==> config.mk <==
export PLATFORM = ihp-sg13g2
export DESIGN_NAME = packet_gen
export DESIGN_NICKNAME = d
export VERILOG_FILES = /design/src/rtl/packet_pkg.sv /design/src/rtl/port_to_mac.sv /design/src/rtl/simple_dual_port_mem.sv /design/src/rtl/packet_gen.sv
export SDC_FILE = /design/constraint.sdc
export NUM_CORES = 1
export LEC_CHECK = 0
export BUFFER_PORTS_ARGS = -buffer_cell sg13g2_buf_2
export CAP_MARGIN = 20
export CORE_MARGIN = 22
export CORE_UTILIZATION = 65
export CTS_BUF_LIST = sg13g2_buf_16
export DETAILED_ROUTE_END_ITERATION = 10
export GPL_ROUTABILITY_DRIVEN = 0
export PLACE_DENSITY = 0.83
export SETUP_SLACK_MARGIN = 0.02
export SLEW_MARGIN = 20
export SYNTH_ARGS = -nofsm -noshare
export SYNTH_HDL_FRONTEND = slang
export SYNTH_HIERARCHICAL = 1
export SYNTH_SLANG_ARGS = --single-unit
==> constraint.sdc <==
create_clock -name clk -period 2.1 [get_ports clk]
set_input_delay 0.105 -clock clk [delete_from_list [all_inputs] [get_ports clk]]
set_output_delay 0.105 -clock clk [all_outputs]
set_load 0.03 [all_outputs]
==> src/rtl/packet_pkg.sv <==
// Shared definitions for the ingress packet generator: FSM encoding,
// MAC constants, fixed packet words and request-word field positions.
package packet_pkg;

  // Word-emitting states keep the encodings the egress validator uses;
  // LOAD and TRAILER are generator-only states appended after them.
  typedef enum logic [3:0] {
    IDLE            = 4'b0000,
    LENGTH_DMAC_FST = 4'b0001,
    LENGTH_DMAC_SND = 4'b0010,
    TIME_FST        = 4'b0011,
    TIME_SND        = 4'b0100,
    SMAC_FST        = 4'b0101,
    SMAC_SND        = 4'b0110,
    PAYLOAD         = 4'b0111,
    LOAD            = 4'b1000,
    TRAILER         = 4'b1001
  } pkt_state_e;

  localparam logic [15:0] MAC_PREFIX   = 16'h0000;
  localparam logic [31:0] MAC_SUFFIX   = 32'h1234_5678;
  localparam logic [31:0] PAYLOAD_WORD = 32'hFFFF_FFFF;
  localparam logic [31:0] TRAILER_WORD = 32'h0000_0000;

  // Request word layout: [31:30] src, [29:28] dest, [27:22] length blocks.
  localparam int SRC_LSB = 30;
  localparam int DST_LSB = 28;
  localparam int LEN_LSB = 22;
  localparam int LEN_W   = 6;

  // Packet length in bytes; a zero block field stands for 64 blocks.
  function automatic logic [15:0] blocks_to_bytes(input logic [LEN_W-1:0] field,
                                                  input int block_size);
    logic [6:0] nblk;
    nblk = (field == '0) ? 7'd64 : {1'b0, field};
    return 16'(nblk) * 16'(block_size);
  endfunction

endpackage

==> src/rtl/port_to_mac.sv <==
// Maps a 2-bit port number to its 48-bit MAC; inverse of mac_to_port.
module port_to_mac
  import packet_pkg::*;
(
  input  logic [1:0]  port,
  output logic [47:0] mac
);

  // Port number sits in MAC bits [33:32].
  assign mac = {MAC_PREFIX[13:0], port, MAC_SUFFIX};

endmodule

==> src/rtl/simple_dual_port_mem.sv <==
// One write port, one read port with a registered read.
module simple_dual_port_mem #(
  parameter int DATA_WIDTH = 32,
  parameter int DEPTH      = 16,
  parameter int ADDR_WIDTH = 4
) (
  input  logic                  clk,
  input  logic                  wr_en,
  input  logic [ADDR_WIDTH-1:0] wr_addr,
  input  logic [DATA_WIDTH-1:0] wr_data,
  input  logic [ADDR_WIDTH-1:0] rd_addr,
  output logic [DATA_WIDTH-1:0] rd_data
);

  logic [DATA_WIDTH-1:0] mem [DEPTH];

  // Write on strobe; read data appears one cycle after the address.
  always_ff @(posedge clk) begin
    if (wr_en) mem[wr_addr] <= wr_data;
    rd_data <= mem[rd_addr];
  end

endmodule

==> src/rtl/packet_gen.sv <==
// Expands queued 32-bit request words into full packets on a
// valid/ready stream toward the crossbar ingress port.
module packet_gen
  import packet_pkg::*;
#(
  parameter int REQ_CNT    = 16,
  parameter int META_WIDTH = 32,
  parameter int BLOCK_SIZE = 32
) (
  input  logic                  clk,
  input  logic                  reset,
  input  logic [META_WIDTH-1:0] ingress_in,
  input  logic                  ingress_in_en,
  output logic                  ingress_full,
  output logic [31:0]           ingress_out,
  output logic                  ingress_out_valid,
  input  logic                  ingress_out_ready,
  output logic [31:0]           pkt_sent_cnt
);

  // Handshake: a word transfers on any cycle with valid && ready. valid and
  // ingress_out are decoded from registered state only, so they never depend
  // combinationally on ready and stay stable while the crossbar stalls.

  localparam int IDX_W = (REQ_CNT > 1) ? $clog2(REQ_CNT) : 1;
  localparam logic [IDX_W-1:0] LAST_IDX = IDX_W'(REQ_CNT - 1);

  pkt_state_e            state, next_state;
  logic [IDX_W-1:0]      start_idx, end_idx, start_idx_nxt, end_idx_nxt;
  logic [META_WIDTH-1:0] mem_q, req_reg;
  logic [31:0]           ts_cnt, ts_reg;
  logic [9:0]            word_cnt, last_word;
  logic [15:0]           len_bytes;
  logic [47:0]           dmac, smac;
  logic                  fifo_empty, wr_accept, xfer;
  logic                  unused_req_bits;

  assign start_idx_nxt = (start_idx == LAST_IDX) ? '0 : start_idx + IDX_W'(1);
  assign end_idx_nxt   = (end_idx == LAST_IDX) ? '0 : end_idx + IDX_W'(1);
  assign ingress_full  = (end_idx_nxt == start_idx);
  assign fifo_empty    = (start_idx == end_idx);
  assign wr_accept     = ingress_in_en && !ingress_full;
  assign xfer          = ingress_out_valid && ingress_out_ready;

  assign len_bytes       = blocks_to_bytes(req_reg[LEN_LSB +: LEN_W], BLOCK_SIZE);
  assign last_word       = len_bytes[11:2] - 10'd1;
  assign unused_req_bits = ^req_reg[LEN_LSB-1:0];

  simple_dual_port_mem #(
    .DATA_WIDTH (META_WIDTH),
    .DEPTH      (REQ_CNT),
    .ADDR_WIDTH (IDX_W)
  ) u_req_mem (
    .clk     (clk),
    .wr_en   (wr_accept),
    .wr_addr (end_idx),
    .wr_data (ingress_in),
    .rd_addr (start_idx),
    .rd_data (mem_q)
  );

  port_to_mac u_dmac (.port(req_reg[DST_LSB +: 2]), .mac(dmac));
  port_to_mac u_smac (.port(req_reg[SRC_LSB +: 2]), .mac(smac));

  // State register.
  always_ff @(posedge clk) begin
    if (!reset) state <= IDLE;
    else        state <= next_state;
  end

  // Next state: word states advance only when their word transfers.
  always_comb begin
    next_state = state;
    case (state)
      IDLE:            if (!fifo_empty) next_state = LOAD;
      LOAD:            next_state = LENGTH_DMAC_FST;
      LENGTH_DMAC_FST: if (xfer) next_state = LENGTH_DMAC_SND;
      LENGTH_DMAC_SND: if (xfer) next_state = TIME_FST;
      TIME_FST:        if (xfer) next_state = TIME_SND;
      TIME_SND:        if (xfer) next_state = SMAC_FST;
      SMAC_FST:        if (xfer) next_state = SMAC_SND;
      SMAC_SND:        if (xfer) next_state = PAYLOAD;
      PAYLOAD:         if (xfer && word_cnt == last_word) next_state = TRAILER;
      TRAILER:         if (xfer) next_state = IDLE;
      default:         next_state = IDLE;
    endcase
  end

  // Output decode: the word presented in each state.
  always_comb begin
    ingress_out_valid = 1'b1;
    ingress_out       = '0;
    case (state)
      LENGTH_DMAC_FST: ingress_out = {len_bytes, dmac[47:32]};
      LENGTH_DMAC_SND: ingress_out = dmac[31:0];
      TIME_FST:        ingress_out = ts_reg;
      TIME_SND:        ingress_out = 32'h0;
      SMAC_FST:        ingress_out = {16'h0, smac[47:32]};
      SMAC_SND:        ingress_out = smac[31:0];
      PAYLOAD:         ingress_out = PAYLOAD_WORD;
      TRAILER:         ingress_out = TRAILER_WORD;
      default:         ingress_out_valid = 1'b0;
    endcase
  end

  // Datapath: FIFO indices, timestamp, request latch, word and packet counters.
  always_ff @(posedge clk) begin
    if (!reset) begin
      start_idx    <= '0;
      end_idx      <= '0;
      ts_cnt       <= '0;
      ts_reg       <= '0;
      req_reg      <= '0;
      word_cnt     <= '0;
      pkt_sent_cnt <= '0;
    end else begin
      ts_cnt <= ts_cnt + 32'd1;
      if (wr_accept) end_idx <= end_idx_nxt;
      if (state == LOAD) begin
        req_reg   <= mem_q;
        ts_reg    <= ts_cnt;
        start_idx <= start_idx_nxt;
      end
      // word_cnt holds the index of the word on the bus during PAYLOAD.
      if (state == SMAC_SND && xfer)     word_cnt <= 10'd6;
      else if (state == PAYLOAD && xfer) word_cnt <= word_cnt + 10'd1;
      if (state == TRAILER && xfer) pkt_sent_cnt <= pkt_sent_cnt + 32'd1;
    end
  end

endmodule

# Yosys cells after proc, flatten, opt, wreduce, memory -nomap -nowiden
# Memories as Yosys holds them, arrays and structs flattened. A register that Yosys moved wholly into a read port is not among the register bits.
# Index checks and enable logic that the tools add are counted.
[word_totals]
regBits = 150
ram_bits = 512
inputBits = 36
out_inout_bits = 66
elab_cells = 73
memories = 1
[op_classes]
addsub = 6
n_eq_ne = 23
n_mux = 19
bitwise = 1
reduce_logical = 14
[mem_list]
columns = ["name", "words", "width", "read_ports", "rd_ports_with_merged_regs", "wr", "line_no", "source"]
rows = [
  ["u_req_mem.mem", 16, 32, 1, 1, 1, "simple_dual_port_mem.sv:15", "logic [DATA_WIDTH-1:0] mem [DEPTH];"],
]
[ops]
columns = ["cell", "count"]
rows = [
  ["$pmux 32 s5", 1],
  ["$add 32x1->32 const B", 2],
  ["$mux 4", 11],
  ["$pmux 4 s10", 1],
  ["$ne 2x2->1 const B", 9],
  ["$eq 4x3->1 const B", 4],
  ["$eq 4x4->1 const B", 4],
  ["$add 10x1->10 const B", 1],
  ["$eq 10x10->1", 1],
  ["$sub 10x1->10 const B", 1],
  ["$reduce_and 9->1", 1],
  ["$add 4x1->4 const B", 2],
  ["$eq 4x2->1 const B", 2],
  ["$eq 4x4->1", 2],
  ["$reduce_or 8->1", 1],
  ["$mux 7", 1],
  ["$logic_and 1x1->1", 6],
  ["$logic_not 6->1", 1],
  ["$mux 3", 2],
  ["$eq 4x1->1 const B", 1],
  ["$logic_not 4->1", 1],
  ["$reduce_or 2->1", 2],
  ["$mux 1", 3],
  ["$reduce_bool 2->1", 1],
  ["other kinds (2)", 2],
]

# Depth between registers and ports, before layout
# Gate-level depths: netlist of the first run.
[logic_depth]
depth_word = 7
depth_mapped = 14
mapped_depth_nobuf = 9

# By module
# The synthesis of the first run kept the hierarchy.
[modules_own_cells]
columns = ["mod", "n_inst", "cells_per_inst", "area_each_um2"]
rows = [
  ["simple_dual_port_mem", 1, 1489, 45393.9],
  ["packet_gen", 1, 808, 12749.5],
  ["port_to_mac", 2, 50, 362.9],
]

# Worst setup path before layout of the first run
# No wires, ideal clock.
[synth_path]
path_kind = "reg-to-reg"
start = "reg start_idx[3]"
end = "mem u_req_mem.mem[2][26]"
setup_time_ns = 0.123
arrival_time_ns = 1.733
path_slack_ns = 0.244
stages_incl_launch_ff = 14
n_path_buf = 4
synth_period_minus_slack_ns = 1.856
path_cell_list = "dfrbpq_1 > xnor2_1 > and3_1 > o21ai_1 > a21oi_1 > a21o_1 > nor2_1 > buf_8 > nand3b_1 > buf_4 > nor3_2 > buf_8 > buf_16 > mux2_2"
[synth_between]
elab_chain_len = 5
[synth_rtl]
columns = ["element", "line_no", "source"]
rows = [
  ["start: declaration", "packet_gen.sv:29", "logic [IDX_W-1:0] start_idx, end_idx, start_idx_nxt, end_idx_nxt;"],
  ["start signal: assignment", "packet_gen.sv:122", "start_idx <= start_idx_nxt;"],
  ["$eq 4x4->1", "packet_gen.sv:40", "assign ingress_full = (end_idx_nxt == start_idx);"],
  ["net ingress_full", "packet_gen.sv:14", "output logic ingress_full,"],
  ["$logic_not 1->1", "packet_gen.sv:42", "assign wr_accept = ingress_in_en && !ingress_full;"],
  ["$logic_and 1x1->1", "packet_gen.sv:42", ""],
  ["net wr_accept", "packet_gen.sv:35", "logic fifo_empty, wr_accept, xfer;"],
  ["$mux 1", "simple_dual_port_mem.sv:19", "if (wr_en) mem[wr_addr] <= wr_data;"],
  ["$mux 1 (implied by the code)", "simple_dual_port_mem.sv:19", ""],
  ["end: declaration", "simple_dual_port_mem.sv:15", ""],
]
# The timed path passes the listed nets, and every way through them passes these cells.

# Worst setup path after layout of the first run
[layout_path]
start = "reg start_idx[3]"
end = "mem u_req_mem.mem[6][29]"
[layout_between]
elab_chain_len = 5
[layout_rtl]
columns = ["element", "line_no"]
rows = [
  ["$eq 4x4->1", "packet_gen.sv:40"],
  ["$logic_not 1->1", "packet_gen.sv:42"],
  ["$logic_and 1x1->1", "packet_gen.sv:42"],
  ["net wr_accept", "packet_gen.sv:35"],
  ["$mux 1", "simple_dual_port_mem.sv:19"],
  ["$mux 1 (implied by the code)", "simple_dual_port_mem.sv:19"],
]
# The timed path passes the listed nets, and every way through them passes these cells.

==> flow_metrics.env, run 1 <==
export IMPL_clock_skew_ns=0.00697
export IMPL_nWellTaps=0
export IMPL_synthesis_area_um2=28600
export IMPL_min_period_ns=1.90
export IMPL_port_buffer_count=79
export IMPL_top_register="u_req_mem/mem"
export IMPL_min_to="u_req_mem/mem[5][30]"
export IMPL_drtPass1Iterations=5
export IMPL_grt_pass1_wl_mm=73.6
export IMPL_drive_above_1_share_pct=10.3
export IMPL_reg2reg_from="start_idx[3]"
export IMPL_yosysWarnings=6
export IMPL_crit_path_start_kind="register"
export IMPL_intPower_mw=13.1
export IMPL_antenna_left=0
export IMPL_path_max_fanout=7
export IMPL_grt_max_degree=9
export IMPL_min_from="ingress_in[30]"
export IMPL_p_clk_share_pct=31.6
export IMPL_cts_root_buffer="buf_16"
export IMPL_rsz0062_at_grt="no"
export IMPL_critPathMaxStageDelay_ns=0.24
export IMPL_drt_iter0_drc=531
export IMPL_wl_per_cell_um=25.7
export IMPL_setup_viol=0
export IMPL_powerDensity_nw_per_um2=497
export IMPL_setup_tns_ns=0
export IMPL_grt_usage_pct=9.52
export IMPL_post_dp_hpwl_mm=34.4
export IMPL_drv_slew=0
export IMPL_slew_headroom_pct=78.9
export IMPL_overflow=0
export IMPL_final_core_util_pct=75.0
export IMPL_cts_clk_slew_worst_paths_ns=0.02
export IMPL_clock_latency_ns=0.26
export IMPL_vias=10400
export IMPL_initial_core_util_pct=65.6
export IMPL_path_cells="xnor2_1 > nor3_1 > o21ai_1 > a21oi_1 > a21o_1 > nor2_2 > nand3b_1 > buf_4 > nor2_2 > buf_4 > mux2_1"
export IMPL_crit_path_end_kind="register"
export IMPL_cts_sinks=298
export IMPL_grt_pass1_vias=10800
export IMPL_syn_to_final_growth_pct=14.2
export IMPL_cts_buffers=47
export IMPL_drt_wl_total_mm=46.8
export IMPL_num_fill_cells=1727
export IMPL_tightestPinTransition_ns=0.530
export IMPL_power_frac_comb_pct=13.8
export IMPL_synth_cells=1426
export IMPL_die_w_um=254
export IMPL_drv_cap=0
export IMPL_timing_rr_end="u_req_mem/mem[6][29]"
export IMPL_num_antenna_cells=0
export IMPL_hold_viol_final=0
export IMPL_tritoncts="done"
export IMPL_leakage_nw=901
export IMPL_critPathKind="register to register"
export IMPL_num_io_pins=102
export IMPL_viasPerCell=5.69
export IMPL_r2r_cells=11
export IMPL_grt_antenna_before_repair=0
export IMPL_rrSetupSlack_ns=0.20
export IMPL_syn_area_per_cell_um2=20.0
export IMPL_p_sw_mw=3.13
export IMPL_cp_data_arrival_time_ns=2.04
export IMPL_drv_fanout=0
export IMPL_multiInputGateArea_um2=10900
export IMPL_dieHeight_um=254
export IMPL_dieArea_um2=64300
export IMPL_seqPwrFrac_pct=54.6
export IMPL_ir_worst_vdd_uv=14500
export IMPL_largest_reg_flops=160
export IMPL_swShare_pct=19.3
export IMPL_cp_slowest_cell="dfrbpq_1"
export IMPL_status="completed"
export IMPL_row_count=55
export IMPL_drcViolationCount=0
export IMPL_max_freq_mhz=525
export IMPL_holdCritPathClass="input pin to register"
export IMPL_regArea_um2=14600
export IMPL_holdPathStages=2
export IMPL_core_um2=43500
export IMPL_required_ns=2.23
export IMPL_cts_htree_levels=3
export IMPL_cts_max_path_buffers=3
export IMPL_nets=1858
export IMPL_min_period_over_period_pct=90.6
## cell type report
class                      count  share of cell area, %
clock buffer                  50                   6.95
tie                          390                   8.68
inverter                      11                  0.184
multi-input combinational    863                   33.5
sequential                   298                   44.7
timing repair buffer         211                   5.89
## metal layers
| layer | routed length [um] | part of all wire, % | global-route usage [%] |
|---|---|---|---|
| Metal5 | 6 | 0.013 | 0 |
| Metal4 | 1430 | 3.1 | 0.0405 |
| Metal2 | 27000 | 58 | 25.9 |
| Metal3 | 18300 | 39 | 13.5 |
## worst max-delay path by stage
| stage | start | end | slack (ns) | cells past startpoint |
|---|---|---|---|---|
| after floorplan | start_idx[3] | u_req_mem/mem[2][26] | 0.27 | 13 |
| after global placement | start_idx[2] | u_req_mem/rd_data[22] | 0.09 | 6 |
| after detailed placement | start_idx[3] | u_req_mem/mem[1][28] | 0.06 | 10 |
| after CTS | start_idx[3] | u_req_mem/mem[3][27] | 0.07 | 10 |
| after global routing | start_idx[3] | u_req_mem/mem[6][29] | 0.04 | 11 |
| final | start_idx[3] | u_req_mem/mem[6][29] | 0.20 | 11 |
## cell usage in the layout (no fill, tap or decap), drive strengths merged
cell type    n
a21o         4
a21oi       80
a22oi       76
and2        20
and3         3
and4         8
buf        261
dfrbpq     298
inv         11
mux2       166
mux4        40
nand2      146
nand2b      11
nand3       45
nand3b       4
nand4       18
nor2        98
nor2b       10
nor3        22
nor4         8
o21ai       14
or2          5
or3          4
or4          2
tiehi      324
tielo       66
xnor2       34
xor2        45
## critical path: cells and delay by family (launching register included)
| family | cells | cell delay (ns) |
|---|---|---|
| AOI/OAI and AO/OA | 3 | 0.36 |
| xor gates and xnor gates | 1 | 0.17 |
| buffers and inverters | 2 | 0.32 |
| DFF | 1 | 0.24 |
| muxes | 1 | 0.20 |
| and+or+nand+nor | 4 | 0.49 |
## timing repair
action,in CTS,in global routing
hold endpoints to repair,0,0
setup endpoints to repair,3,113
hold buffers,0,0
setup buffers,2,3
resized for setup,0,4
pin swaps,2,2
## through the flow
step / hold slack [ns] / cell area (um2) / instances / total power [mW] / setup WS (ns)
after floorplan: 0.240 / 31300 / 1810 / 10.7 / 0.271
after global placement: 0.269 / 30300 / 1768 / 11.0 / 0.0929
after detailed placement: 0.275 / 30300 / 1768 / 11.1 / 0.0639
after CTS: 0.0130 / 32600 / 1820 / 16.2 / 0.0734
after global routing: 0.0210 / 32600 / 1823 / 16.7 / 0.0437
final: 0.0452 / 32600 / 1823 / 16.2 / 0.197
## power groups by stage
stage | combinational [mW] | clock (mW) | sequential [mW]
2_1_floorplan | 1.90 | 0 | 8.78
3_3_place_gp | 2.14 | 0 | 8.88
3_5_place_dp | 2.19 | 0 | 8.90
4_1_cts | 2.22 | 5.16 | 8.85
5_1_grt | 2.45 | 5.36 | 8.89
6_report | 2.24 | 5.13 | 8.85
Power figures use the tool's default switching activity.
==> run 2, diff against run 1 <==
--- a/config.mk
+++ b/config.mk
@@ -7,12 +7,12 @@
 export LEC_CHECK = 0
 export BUFFER_PORTS_ARGS = -buffer_cell sg13g2_buf_2
 export CAP_MARGIN = 20
-export CORE_MARGIN = 22
-export CORE_UTILIZATION = 65
+export CORE_UTILIZATION = 59
 export CTS_BUF_LIST = sg13g2_buf_16
 export DETAILED_ROUTE_END_ITERATION = 10
 export GPL_ROUTABILITY_DRIVEN = 0
-export PLACE_DENSITY = 0.83
+export PLACE_DENSITY = 0.8
+export REMOVE_ABC_BUFFERS = 1
 export SETUP_SLACK_MARGIN = 0.02
 export SLEW_MARGIN = 20
 export SYNTH_ARGS = -nofsm -noshare
==> constraint.sdc (replaced) <==
create_clock -name clk -period 1.5 [get_ports clk]
set_input_delay 0.075 -clock clk [delete_from_list [all_inputs] [get_ports clk]]
set_output_delay 0.075 -clock clk [all_outputs]
set_load 0.03 [all_outputs]
==> run 2 against run 1 <==
Effect of this change:
- the run now ends with negative setup slack unresolved
- clock power increased by 40%
- critical endpoint is now u_req_mem/mem[3][31]
- hold slack got worse by 0.0016 ns
- largest cell class unchanged
- combinational power increased by 56%
- first-iteration DRC count decreased by 7.3%
==> flow_metrics.env, run 2 (synthesis results as in run 1) <==
export IMPL_rsz0062_at_grt="yes"
export IMPL_drtPass1Iterations=5
export IMPL_syn_to_final_growth_pct=18.3
export IMPL_layout_setup_ws_ns=-0.168
export IMPL_core_um2=47300
export IMPL_clock_latency_ns=0.26
export IMPL_top_layer_used="Metal4"
export IMPL_final_core_util_pct=71.5
export IMPL_initial_core_util_pct=60.4
export IMPL_drv_cap=0
export IMPL_drt_wl_total_mm=45.2
export IMPL_slew_headroom_pct=89.6
export IMPL_top_register="u_req_mem/mem"
export IMPL_setup_tns_ns=-15.14
export IMPL_crit_path_end_kind="register"
export IMPL_reg2reg_from="start_idx[3]"
export IMPL_post_dp_hpwl_mm=34.2
export IMPL_port_buffer_count=79
export IMPL_r2r_cells=12
export IMPL_grt_antenna_before_repair=0
export IMPL_cp_data_arrival_time_ns=1.80
export IMPL_overflow=0
export IMPL_holdCritPathClass="input pin to register"
export IMPL_max_freq_mhz=599
export IMPL_drive_above_1_share_pct=13.4
export IMPL_cts_root_buffer="buf_16"
export IMPL_dieArea_um2=65000
export IMPL_critPathKind="register to register"
export IMPL_grt_pass1_vias=10900
export IMPL_hold_viol_final=0
export IMPL_stdcell_count=1915
export IMPL_num_io_pins=102
export IMPL_final_common_cell="tiehi"
export IMPL_num_antenna_cells=0
export IMPL_path_max_fanout=8
export IMPL_grt_max_degree=9
export IMPL_antenna_left=0
export IMPL_status="complete, but fails checks"
export IMPL_vias=10400
export IMPL_cts_buffers=47
export IMPL_rrSetupSlack_ns=-0.17
export IMPL_die_w_um=255
export IMPL_leakage_nw=1080
export IMPL_tritoncts="done"
export IMPL_clock_skew_ns=0.00475
export IMPL_nets=1950
export IMPL_cts_htree_levels=3
export IMPL_powerDensity_nw_per_um2=681
export IMPL_finalPower_mw=23.0
export IMPL_cts_max_path_buffers=3
export IMPL_min_from="ingress_in[28]"
export IMPL_violations="negative setup slack"
export IMPL_timing_rr_end="u_req_mem/mem[3][31]"
export IMPL_mostFrequentLayoutCells="tiehi (324), dfrbpq_1 (291), mux2_1 (160)"
export IMPL_drv_fanout=0
export IMPL_dp_cells=1831
export IMPL_holdPathStages=2
export IMPL_grt_pass1_wl_mm=71.5
export IMPL_nWellTaps=0
export IMPL_dr_wl_metal3_mm=17.9
export IMPL_setup_viol=161
export IMPL_drv_slew=0
export IMPL_drt_iter0_drc=492
export IMPL_min_period_over_period_pct=111
export IMPL_largest_reg_flops=160
export IMPL_cts_clk_slew_worst_paths_ns=0.02
export IMPL_cts_sinks=298
export IMPL_crit_path_start_kind="register"
export IMPL_ir_worst_vdd_uv=9210
export IMPL_dieHeight_um=255
export IMPL_required_ns=1.63
export IMPL_wl_per_cell_um=23.6
export IMPL_viasPerCell=5.43
export IMPL_dr_wl_metal4_um=740
export IMPL_min_period_ns=1.67
export IMPL_min_to="u_req_mem/mem[12][28]"
export IMPL_row_count=57
export IMPL_hold_slack_ns=0.0437
export IMPL_grt_usage_pct=9.00
export IMPL_drcViolationCount=0
export IMPL_tightestPinTransition_ns=0.261
export IMPL_metal2_length_mm=26.6
run 2: power breakdown:
part / switching, mW / internal, mW
registers: 0.338 / 12.0
logic: 1.77 / 1.71
clock network: 2.33 / 4.85
run 2: critical path, stage by stage, from the launching register on:
cell and delay, ns:
dfrbpq_2 0.18, xnor2_1 0.12, and3_1 0.10, o21ai_1 0.11, a21oi_2 0.08, a21o_1 0.12, nor2_1 0.05, buf_2 0.11
nand3_1 0.09, buf_1 0.10, nor3_2 0.15, buf_8 0.14, mux2_1 0.17
run 2: layout make-up:
cell class | count | area, um2
multi-input cells | 863 | 11000
inverters | 11 | 59.9
repair buffers | 303 | 3000
fillers | 1988 | 13500
tie cells | 390 | 2830
clock buffers | 50 | 2270
flip-flops and latches | 298 | 14600
run 2: worst max-delay path by stage:
stage / slack, ns / end / start / cells after the start
floorplan: -1.62 / u_req_mem/mem[2][26] / start_idx[2] / 8
global placement: -0.17 / u_req_mem/rd_data[24] / start_idx[2] / 6
detailed placement: -0.18 / u_req_mem/rd_data[24] / start_idx[2] / 6
CTS: -0.17 / u_req_mem/mem[3][31] / start_idx[3] / 12
global route: -0.27 / u_req_mem/mem[3][31] / start_idx[3] / 12
finish: -0.17 / u_req_mem/mem[3][31] / start_idx[3] / 12
run 2: per-stage QoR:
step / setup slack [ns] / area [um2]
6_report: -0.168 / 33800
5_1_grt: -0.269 / 33800
4_1_cts: -0.167 / 33400
3_5_place_dp: -0.184 / 31000
3_3_place_gp: -0.168 / 31000
2_1_floorplan: -1.62 / 28400
run 2: layer usage:
layer   track usage [%]  vias up
Metal4           0.0931        0
Metal5                0        -
Metal3             13.0      148
Metal2             24.1     4574
Metal1                -     5671
run 2: what timing repair did:
item / 4_1_cts / 5_1_grt
setup buffers: 8 / 22
pin swaps: 17 / 15
hold buffers: 5 / 0
setup endpoints to repair: 201 / 199
hold endpoints to repair: 7 / 0
resized for setup: 28 / 39
